<file path="src/rtl/histo_pkg.sv">
// Shared types and constants for the histogram-side pixel consumers.
package histo_pkg;

  typedef enum logic [1:0] {
    ST_WAIT    = 2'd0,
    ST_RUN     = 2'd1,
    ST_DRAIN   = 2'd2,
    ST_PUBLISH = 2'd3
  } frame_st_e;

  localparam int unsigned DRAIN_CYC   = 2;
  localparam int unsigned DRAIN_CNT_W = (DRAIN_CYC > 1) ? $clog2(DRAIN_CYC) : 1;

  localparam logic [15:0] PIX_FG = 16'hFFFF;
  localparam logic [15:0] PIX_BG = 16'h0000;

endpackage

</file>
<file path="src/rtl/bbox_acc.sv">
// Running min/max of X and Y over the foreground pixels of one frame.
module bbox_acc #(
  parameter int unsigned COORD_W = 16
) (
  input  logic               i_clk,
  input  logic               i_rst_n,
  input  logic               i_clear,
  input  logic               i_upd,
  input  logic [COORD_W-1:0] i_x,
  input  logic [COORD_W-1:0] i_y,
  output logic [COORD_W-1:0] o_min_x,
  output logic [COORD_W-1:0] o_max_x,
  output logic [COORD_W-1:0] o_min_y,
  output logic [COORD_W-1:0] o_max_y
);

  // Clear seeds min at all-ones and max at zero so the first update wins both.
  always_ff @(posedge i_clk or negedge i_rst_n) begin
    if (!i_rst_n) begin
      o_min_x <= '0;
      o_max_x <= '0;
      o_min_y <= '0;
      o_max_y <= '0;
    end else if (i_clear) begin
      o_min_x <= '1;
      o_max_x <= '0;
      o_min_y <= '1;
      o_max_y <= '0;
    end else if (i_upd) begin
      if (i_x < o_min_x) o_min_x <= i_x;
      if (i_x > o_max_x) o_max_x <= i_x;
      if (i_y < o_min_y) o_min_y <= i_y;
      if (i_y > o_max_y) o_max_y <= i_y;
    end
  end

endmodule

</file>
<file path="src/rtl/histo_binarize.sv">
// Thresholds the grey stream against the per-frame histogram bin and
// publishes foreground count and bounding box once each frame completes.
module histo_binarize
  import histo_pkg::*;
#(
  parameter int unsigned GREY_W  = 12,
  parameter int unsigned TH_W    = 8,
  parameter int unsigned COORD_W = 16,
  parameter int unsigned CNT_W   = 20
) (
  input  logic               iPclk,
  input  logic               iRST_N,
  input  logic [COORD_W-1:0] iX_Cont,
  input  logic [COORD_W-1:0] iY_Cont,
  input  logic               Dval,
  input  logic               Fval,
  input  logic [GREY_W-1:0]  Grey,
  input  logic [TH_W-1:0]    iThresh,
  output logic [15:0]        oBinPix,
  output logic               oBinDval,
  output logic [CNT_W-1:0]   oFgCount,
  output logic [COORD_W-1:0] oMinX,
  output logic [COORD_W-1:0] oMaxX,
  output logic [COORD_W-1:0] oMinY,
  output logic [COORD_W-1:0] oMaxY,
  output logic               oBoxValid,
  output logic               oStatStb,
  output logic [TH_W-1:0]    oThreshUsed
);

  localparam int unsigned GREY_LSB = GREY_W - TH_W;

  frame_st_e                r_state;
  frame_st_e                w_state_nxt;
  logic [DRAIN_CNT_W-1:0]   r_drain_cnt;
  logic                     r_fval_d;
  logic                     r_armed;
  logic                     r_fall;
  logic                     w_rise;
  logic                     w_clear;
  logic                     w_publish;
  logic                     w_acc_en;
  logic                     w_fg;

  logic [TH_W-1:0]          r_s1_bin;
  logic                     r_s1_dval;
  logic                     r_s1_fv;
  logic [COORD_W-1:0]       r_s1_x;
  logic [COORD_W-1:0]       r_s1_y;
  logic                     r_s2_acc;
  logic [COORD_W-1:0]       r_s2_x;
  logic [COORD_W-1:0]       r_s2_y;

  logic [CNT_W-1:0]         r_fg_cnt;
  logic                     w_box_any;
  logic [COORD_W-1:0]       w_min_x;
  logic [COORD_W-1:0]       w_max_x;
  logic [COORD_W-1:0]       w_min_y;
  logic [COORD_W-1:0]       w_max_y;
  logic                     w_grey_lsb_unused;

  assign w_grey_lsb_unused = ^Grey[GREY_LSB-1:0];

  // r_armed blocks a false rise when reset releases in the middle of a frame.
  always_ff @(posedge iPclk or negedge iRST_N) begin
    if (!iRST_N) begin
      r_fval_d <= 1'b0;
      r_armed  <= 1'b0;
      r_fall   <= 1'b0;
    end else begin
      r_fval_d <= Fval;
      r_armed  <= r_armed | ~Fval;
      r_fall   <= r_fval_d & ~Fval;
    end
  end

  assign w_rise = Fval & ~r_fval_d & r_armed;

  always_ff @(posedge iPclk or negedge iRST_N) begin
    if (!iRST_N) begin
      oThreshUsed <= '0;
    end else if (w_rise) begin
      oThreshUsed <= iThresh;
    end
  end

  // Stage 1: capture pixel, qualifiers and coordinates.
  always_ff @(posedge iPclk or negedge iRST_N) begin
    if (!iRST_N) begin
      r_s1_bin  <= '0;
      r_s1_dval <= 1'b0;
      r_s1_fv   <= 1'b0;
      r_s1_x    <= '0;
      r_s1_y    <= '0;
    end else begin
      r_s1_bin  <= Grey[GREY_W-1 -: TH_W];
      r_s1_dval <= Dval;
      r_s1_fv   <= Fval;
      r_s1_x    <= iX_Cont;
      r_s1_y    <= iY_Cont;
    end
  end

  assign w_fg = r_s1_bin > oThreshUsed;

  // Stage 2: binary pixel out, plus the accumulate request for in-frame foreground.
  always_ff @(posedge iPclk or negedge iRST_N) begin
    if (!iRST_N) begin
      oBinPix  <= PIX_BG;
      oBinDval <= 1'b0;
      r_s2_acc <= 1'b0;
      r_s2_x   <= '0;
      r_s2_y   <= '0;
    end else begin
      oBinPix  <= (r_s1_dval & w_fg) ? PIX_FG : PIX_BG;
      oBinDval <= r_s1_dval;
      r_s2_acc <= r_s1_dval & r_s1_fv & w_fg;
      r_s2_x   <= r_s1_x;
      r_s2_y   <= r_s1_y;
    end
  end

  always_ff @(posedge iPclk or negedge iRST_N) begin
    if (!iRST_N) begin
      r_state <= ST_WAIT;
    end else begin
      r_state <= w_state_nxt;
    end
  end

  always_comb begin
    w_state_nxt = r_state;
    w_clear     = 1'b0;
    w_publish   = 1'b0;
    unique case (r_state)
      ST_WAIT: begin
        if (w_rise) begin
          w_state_nxt = ST_RUN;
          w_clear     = 1'b1;
        end
      end
      ST_RUN: begin
        if (r_fall) w_state_nxt = ST_DRAIN;
      end
      ST_DRAIN: begin
        if (r_drain_cnt == DRAIN_CNT_W'(DRAIN_CYC - 1)) w_state_nxt = ST_PUBLISH;
      end
      ST_PUBLISH: begin
        w_publish = 1'b1;
        if (Fval) begin
          w_state_nxt = ST_RUN;
          w_clear     = 1'b1;
        end else begin
          w_state_nxt = ST_WAIT;
        end
      end
      default: w_state_nxt = ST_WAIT;
    endcase
  end

  always_ff @(posedge iPclk or negedge iRST_N) begin
    if (!iRST_N) begin
      r_drain_cnt <= '0;
    end else if (r_state != ST_DRAIN) begin
      r_drain_cnt <= '0;
    end else begin
      r_drain_cnt <= r_drain_cnt + DRAIN_CNT_W'(1);
    end
  end

  assign w_acc_en = r_s2_acc & ((r_state == ST_RUN) | (r_state == ST_DRAIN));

  // Saturating foreground counter.
  always_ff @(posedge iPclk or negedge iRST_N) begin
    if (!iRST_N) begin
      r_fg_cnt <= '0;
    end else if (w_clear) begin
      r_fg_cnt <= '0;
    end else if (w_acc_en && (r_fg_cnt != '1)) begin
      r_fg_cnt <= r_fg_cnt + CNT_W'(1);
    end
  end

  bbox_acc #(
    .COORD_W (COORD_W)
  ) u_bbox (
    .i_clk   (iPclk),
    .i_rst_n (iRST_N),
    .i_clear (w_clear),
    .i_upd   (w_acc_en),
    .i_x     (r_s2_x),
    .i_y     (r_s2_y),
    .o_min_x (w_min_x),
    .o_max_x (w_max_x),
    .o_min_y (w_min_y),
    .o_max_y (w_max_y)
  );

  assign w_box_any = |r_fg_cnt;

  // Statistics hold between publishes; an empty frame reports a zero box.
  always_ff @(posedge iPclk or negedge iRST_N) begin
    if (!iRST_N) begin
      oStatStb  <= 1'b0;
      oFgCount  <= '0;
      oBoxValid <= 1'b0;
      oMinX     <= '0;
      oMaxX     <= '0;
      oMinY     <= '0;
      oMaxY     <= '0;
    end else begin
      oStatStb <= w_publish;
      if (w_publish) begin
        oFgCount  <= r_fg_cnt;
        oBoxValid <= w_box_any;
        oMinX     <= w_box_any ? w_min_x : '0;
        oMaxX     <= w_box_any ? w_max_x : '0;
        oMinY     <= w_box_any ? w_min_y : '0;
        oMaxY     <= w_box_any ? w_max_y : '0;
      end
    end
  end

endmodule

</file>
<file path="config.mk">
export PLATFORM = asap7
export DESIGN_NAME = histo_binarize
export DESIGN_NICKNAME = d
export VERILOG_FILES = /design/src/rtl/histo_pkg.sv /design/src/rtl/bbox_acc.sv /design/src/rtl/histo_binarize.sv
export SDC_FILE = /design/constraint.sdc
export NUM_CORES = 1
export LEC_CHECK = 0
export ABC_AREA = 1
export BUFFER_PORTS_ARGS = -buffer_cell BUFx3_ASAP7_75t_R
export CORE_ASPECT_RATIO = 0.5
export CORE_MARGIN = 1
export CORE_UTILIZATION = 44
export CORNER = BC
export CTS_BUF_LIST = BUFx4_ASAP7_75t_R
export CTS_CLUSTER_DIAMETER = 25
export DETAILED_ROUTE_END_ITERATION = 8
export PLACE_DENSITY = 0.64
export SLEW_MARGIN = 30
export SYNTH_ARGS = -nofsm -noshare
export SYNTH_HDL_FRONTEND = slang
export SYNTH_SLANG_ARGS = --single-unit
</file>
<file path="constraint.sdc">
# times in ps, capacitances in fF
create_clock -name iPclk -period 270 [get_ports iPclk]
set_clock_uncertainty 20 [all_clocks]
set_input_delay 67.5 -clock iPclk [delete_from_list [all_inputs] [get_ports iPclk]]
set_output_delay 67.5 -clock iPclk [all_outputs]
set_load 2 [all_outputs]
</file>
* Yosys cells after proc, flatten, opt, wreduce, memory -nomap -nowiden
Index checks and enable logic that the tools add are counted.
Cells by class: add/sub/neg operators 2, magnitude comparators 5, eq/ne operators 8, multiplexer cells 29, bitwise operators 11, reduce and logical (&&, ||, !) cells 14
Operators by type and width (number):
- two-way mux 16 bit | 17
- two-way mux 20 bit | 2
- greater-than comparator 16 bit | 2
- < comparator 16 bit | 2
- adder 20 x 1 -> 20 bit (second input constant) | 1
- inequality test 20 bit (second input constant) | 1
- OR reduction 20 bit | 1
- nonzero test 2 bit | 6
- greater-than comparator 8 bit | 1
- inequality test 2 bit (second input constant) | 4
- one-hot mux 2 bit (4 select lines) | 1
- AND reduction 2 bit | 4
- AND 1 bit | 7
- two-way mux 2 bit | 3
- two-way mux 1 bit | 5
- == test 2 bit (second input constant) | 2
- AND reduction 3 bit | 1
- == test 2 x 1 -> 1 bit (second input constant) | 1
- zero test 2 bit | 1
- inverter 1 bit | 2
- bitwise OR 1 bit | 2
- one-hot mux 1 bit (2 select lines) | 1
- adder 1 bit (second input constant) | 1
- logical AND 1 bit | 1
Word-level totals: register bits after elaboration 275, output and inout bits 111, word-level logic and storage cells 96

* Depth between registers and ports, before layout
word-level depth 7, depth in mapped cells 13, mapped depth without buffers 10

* Modules after synthesis
Synthesis repeated with hierarchy kept, for this count alone.
Second synthesis, totals: cell total of the unflattened synthesis 1462, area total of the unflattened synthesis 207.109 um^2
Modules (own cells, without submodules):
- histo_binarize | times used 1, cells an instance 771, area each 120.270 um^2, seq. area each 74.300 um^2
- bbox_acc | times used 1, cells an instance 691, area each 86.838 um^2, seq. area each 24.261 um^2

* Least setup slack after synthesis
Ideal clock, no wire load.
path type input port to flip-flop, start input Fval, end register r_fg_cnt[14], library setup time 6.8 ps, arrival 233.1 ps, required time 243.2 ps, setup slack 10.1 ps, stages 10, cell sequence AND3x1 BUFx2 AOI21x1 BUFx3 AND2x2 BUFx6f AOI21x1 BUFx6f BUFx12f OAI22x1
On the way: cells in the longest elaborated chain, start to end 5, elaborated cells between the ends (all ways) 7, classes of those cells 4 x mux; 2 x bitwise; 1 x reduce/logical
RTL lines:
- start: declaration | RTL line histo_binarize.sv:16 | input logic Fval,
- AND 1 bit (2 in series) | RTL line histo_binarize.sv:77 | assign w_rise = Fval & ~r_fval_d & r_armed;
- two-way mux 1 bit | RTL line histo_binarize.sv:137 | if (w_rise) begin
- one-hot mux 1 bit (2 select lines) (*) | RTL line histo_binarize.sv:135 | unique case (r_state)
- two-way mux 20 bit or nonzero test 2 bit (tied branches)
- end signal: assignment | RTL line histo_binarize.sv:180 | r_fg_cnt <= r_fg_cnt + CNT_W'(1);
- end: declaration | RTL line histo_binarize.sv:54 | logic [CNT_W-1:0] r_fg_cnt;
Every way passes the cells marked *; elsewhere a longest branch is shown, timed or not. A chain may end at the register's enable or synchronous reset.

* Worst setup path after layout
start register r_fg_cnt[0], end register r_fg_cnt[2]
On the way: cells in the longest elaborated chain, start to end 3, elaborated cells between the ends (all ways) 6, classes of those cells 1 x add/sub; 1 x eq/ne; 2 x mux; 2 x reduce/logical
RTL lines:
- adder 20 x 1 -> 20 bit or inequality test 20 bit (tied branches) | RTL line histo_binarize.sv:180, histo_binarize.sv:179
- two-way mux 20 bit or logical AND 1 bit (tied branches) | RTL line histo_binarize.sv:179 | end else if (w_acc_en && (r_fg_cnt != '1)) begin
- two-way mux 20 bit or nonzero test 2 bit (tied branches)
Several ways; a longest one is shown, not always the timed one. The select of a mux whose other input is x is not followed.

==> flow_metrics.env <==
export IMPL_n_antenna_cell=0
export IMPL_die_area_um2=576
export IMPL_crit_required_ps=315
export IMPL_cts_buffer_depth=3
export IMPL_htreeDepth=2
export IMPL_slowest_stage="DFFASRHQNx1"
export IMPL_numPortBuffers=162
export IMPL_max_stage_delay_ps=53
export IMPL_cts_buffers=42
export IMPL_synth_top_cell_area_share=0.468
export IMPL_vdd_drop_max_mv=6.91
export IMPL_avgSynthCellArea_um2=0.148
export IMPL_min_period_ps=256
export IMPL_cp_start_kind="flop"
export IMPL_avgRoutedWirePerCell_um=1.86
export IMPL_hold_class="in -> async"
export IMPL_cpLargestDelayFamily="simple AND/OR/NAND/NOR gates"
export IMPL_cts_tree="built"
export IMPL_synth_most_common_cell="INVx1"
export IMPL_syn_inst=1422
export IMPL_n_fill_cell=2579
export IMPL_ys_types=32
export IMPL_drtIter0Drc=213
export IMPL_cp_buffers_inverters=1
export IMPL_wl_m3_mm=2.02
export IMPL_post_route_drc_count=0
export IMPL_ios=167
export IMPL_viasPerCell=6.44
export IMPL_grt_pass1_vias=13100
export IMPL_detail_route_antenna_nets=0
export IMPL_p_per_area_nw_per_um2=24100
export IMPL_ff_latch_area_um2=98.6
export IMPL_core_area_um2=475
export IMPL_cts_setup_buffers=0
export IMPL_rr_startpoint="r_fg_cnt[0]$_DFFE_PN0P_"
export IMPL_timing_final_crit_share=0.948
export IMPL_ys_seq_elements=260
export IMPL_multi_input_area_um2=91.7
export IMPL_rows=57
export IMPL_seq_area_frac_synth=0.468
export IMPL_grt_pass1_wl_mm=6.49
export IMPL_cellLeakagePower_nw=126
export IMPL_wl_m2_mm=1.63
export IMPL_crit_path_max_fanout=8
export IMPL_synth_area_leaders="DFFASRHQNx1 47%, OAI21x1 7.7%, NOR2x1 6.0%, INVx1 5.6%, NAND2x1 4.8%"
export IMPL_worstPathArrival_ps=301
export IMPL_die_w_um=33.0
export IMPL_ys_async_sr_fraction=1.00
export IMPL_synth_area_um2=211
export IMPL_reg_largest_list="oFgCount (20), r_fg_cnt (20)"
export IMPL_worst_setup_path_type="reg -> reg"
export IMPL_cp_cell_sequence="NOR2x1 -> NAND2x2 -> NOR3x1 -> NAND3x1 -> BUFx3 -> NOR3x1 -> OAI21x1 -> OAI21x1"
export IMPL_cp_startpoint="r_fg_cnt[0]$_DFFE_PN0P_"
export IMPL_synth_top_cell_by_area="DFFASRHQNx1"
export IMPL_tightest_slew_ps=157
export IMPL_ys_warn_count=1
export IMPL_utilization=0.543
export IMPL_track_usage=0.0860
export IMPL_cts_sinks=260
export IMPL_wl_m4_um=247
export IMPL_finalMaxSlewViolations=0
export IMPL_setup_viol=0
export IMPL_layout_drive_gt1_share=0.275
export IMPL_fmax_mhz=3910
export IMPL_path_clk_slew_ps=14
export IMPL_fin_nets=2065
export IMPL_yosys_top_cells_count="269 x INVx1, 260 x DFFASRHQNx1, 144 x NOR2x1, 140 x OAI21x1, 116 x NAND2x1"
export IMPL_rsz0062_at_grt="false"
export IMPL_final_setup_tns_ps=0
export IMPL_routabilityCongestion=0.554
export IMPL_worst_setup_path_end_kind="flop"
export IMPL_grt_max_degree=108
export IMPL_grt_overflow_total=0
export IMPL_die_h_um=17.5
export IMPL_area_growth_synth_to_final_pct=22.4
export IMPL_hpwl_mm=2.92
export IMPL_vias=14000
export IMPL_status="complete, no violations"
export IMPL_initial_core_util=0.443
export IMPL_wl_mm=4.05
export IMPL_synth_top_flop_cell="DFFASRHQNx1"
export IMPL_clk_latency_ps=71
export IMPL_relSlewSlack=0.508
export IMPL_cts_root_buf="BUFx4"
export IMPL_hold_violations=0
export IMPL_firstDrtPassIters=3
export IMPL_drv_cap=0
[placed cells by master (no fill, tap or decap), drive strengths merged, types with 32 or more instances in the layout]
master and count:
OAI21 140, XOR2 38, BUF 452, NOR2 148
NAND2 117, INV 281, TIEHI 260, DFFASRHQN 260
NAND3 46, AO21 40, OAI22 65, XNOR2 33
AOI21 85, AOI211 32
[layer usage]
| layer | up-vias | track usage | share of wire |
|---|---|---|---|
| M7 | - | 0 | 0 |
| M6 | 0 | 0 | 0 |
| M1 | 5380 | - | - |
| M2 | 7909 | 0.204 | 0.40 |
| M4 | 188 | 0.0188 | 0.061 |
| M5 | 0 | 0.0204 | 0.037 |
| M3 | 571 | 0.177 | 0.50 |
[through the flow]
step / instance area (µm²) / hold slack [ps] / power [mW] / cells / setup slack (ps)
after global routing: 258 / 0.927 / 6.45 / 2182 / 3.61
after detailed placement: 240 / 11.1 / 5.09 / 1964 / 17.6
after CTS: 258 / 2.36 / 6.25 / 2182 / 5.45
final: 258 / 5.03 / 6.21 / 2182 / 14.0
after global placement: 240 / 11.0 / 5.07 / 1964 / 19.7
after floorplan: 222 / 10.8 / 4.46 / 1681 / 10.1
[layout make-up]
class,instances,share of cell area
sequential,260,0.382
clock buffer,68,0.0269
multi-input combinational,786,0.356
tap,143,0.0162
inverter,275,0.0471
clock inverter,6,0.00136
tie,260,0.0441
timing repair buffer,384,0.127
[logic make-up after synthesis]
family | after synthesis | share of synthesized area
AO/OA/AOI/OAI | 371 | 0.218
flip-flops | 260 | 0.468
XOR/XNOR | 71 | 0.0541
AND/OR/NAND/NOR | 338 | 0.159
other | 1 | 0.000208
adder cells (fa/ha/maj) | 6 | 0.00374
buffers and inverters | 375 | 0.0971
[where the power goes]
part | switching (mW) | total [mW] | internal [mW]
Sequential | 0.469 | 2.25 | 1.78
Combinational | 1.54 | 2.84 | 1.30
Clock | 0.523 | 1.12 | 0.599
[final timing paths]
path,endpoint,slack [ps],depth (start not counted)
setup / recovery,r_fg_cnt[2]$_DFFE_PN0P_,14,8
hold / removal,oMaxX[5]$_DFFE_PN0P_,5,3
setup reg to reg,r_fg_cnt[2]$_DFFE_PN0P_,14,8
hold reg to reg,r_s2_x[3]$_DFF_PN0_,9,1
max in group asynchronous,r_s1_y[2]$_DFF_PN0_,177,3
min in group iPclk,r_s1_x[10]$_DFF_PN0_,9,4
[tightest hold or removal path: stages]
cell	delay, ps
BUFx2	10
BUFx5	19
BUFx3	22
[what timing repair did]
action                                  in CTS  in global routing
endpoints found under the setup margin       0                 16
resized for setup                            0                  1
hold buffers                               144                  0
endpoints found under the hold margin       71                  0
Note: power is estimated with default switching activity, not from simulation.
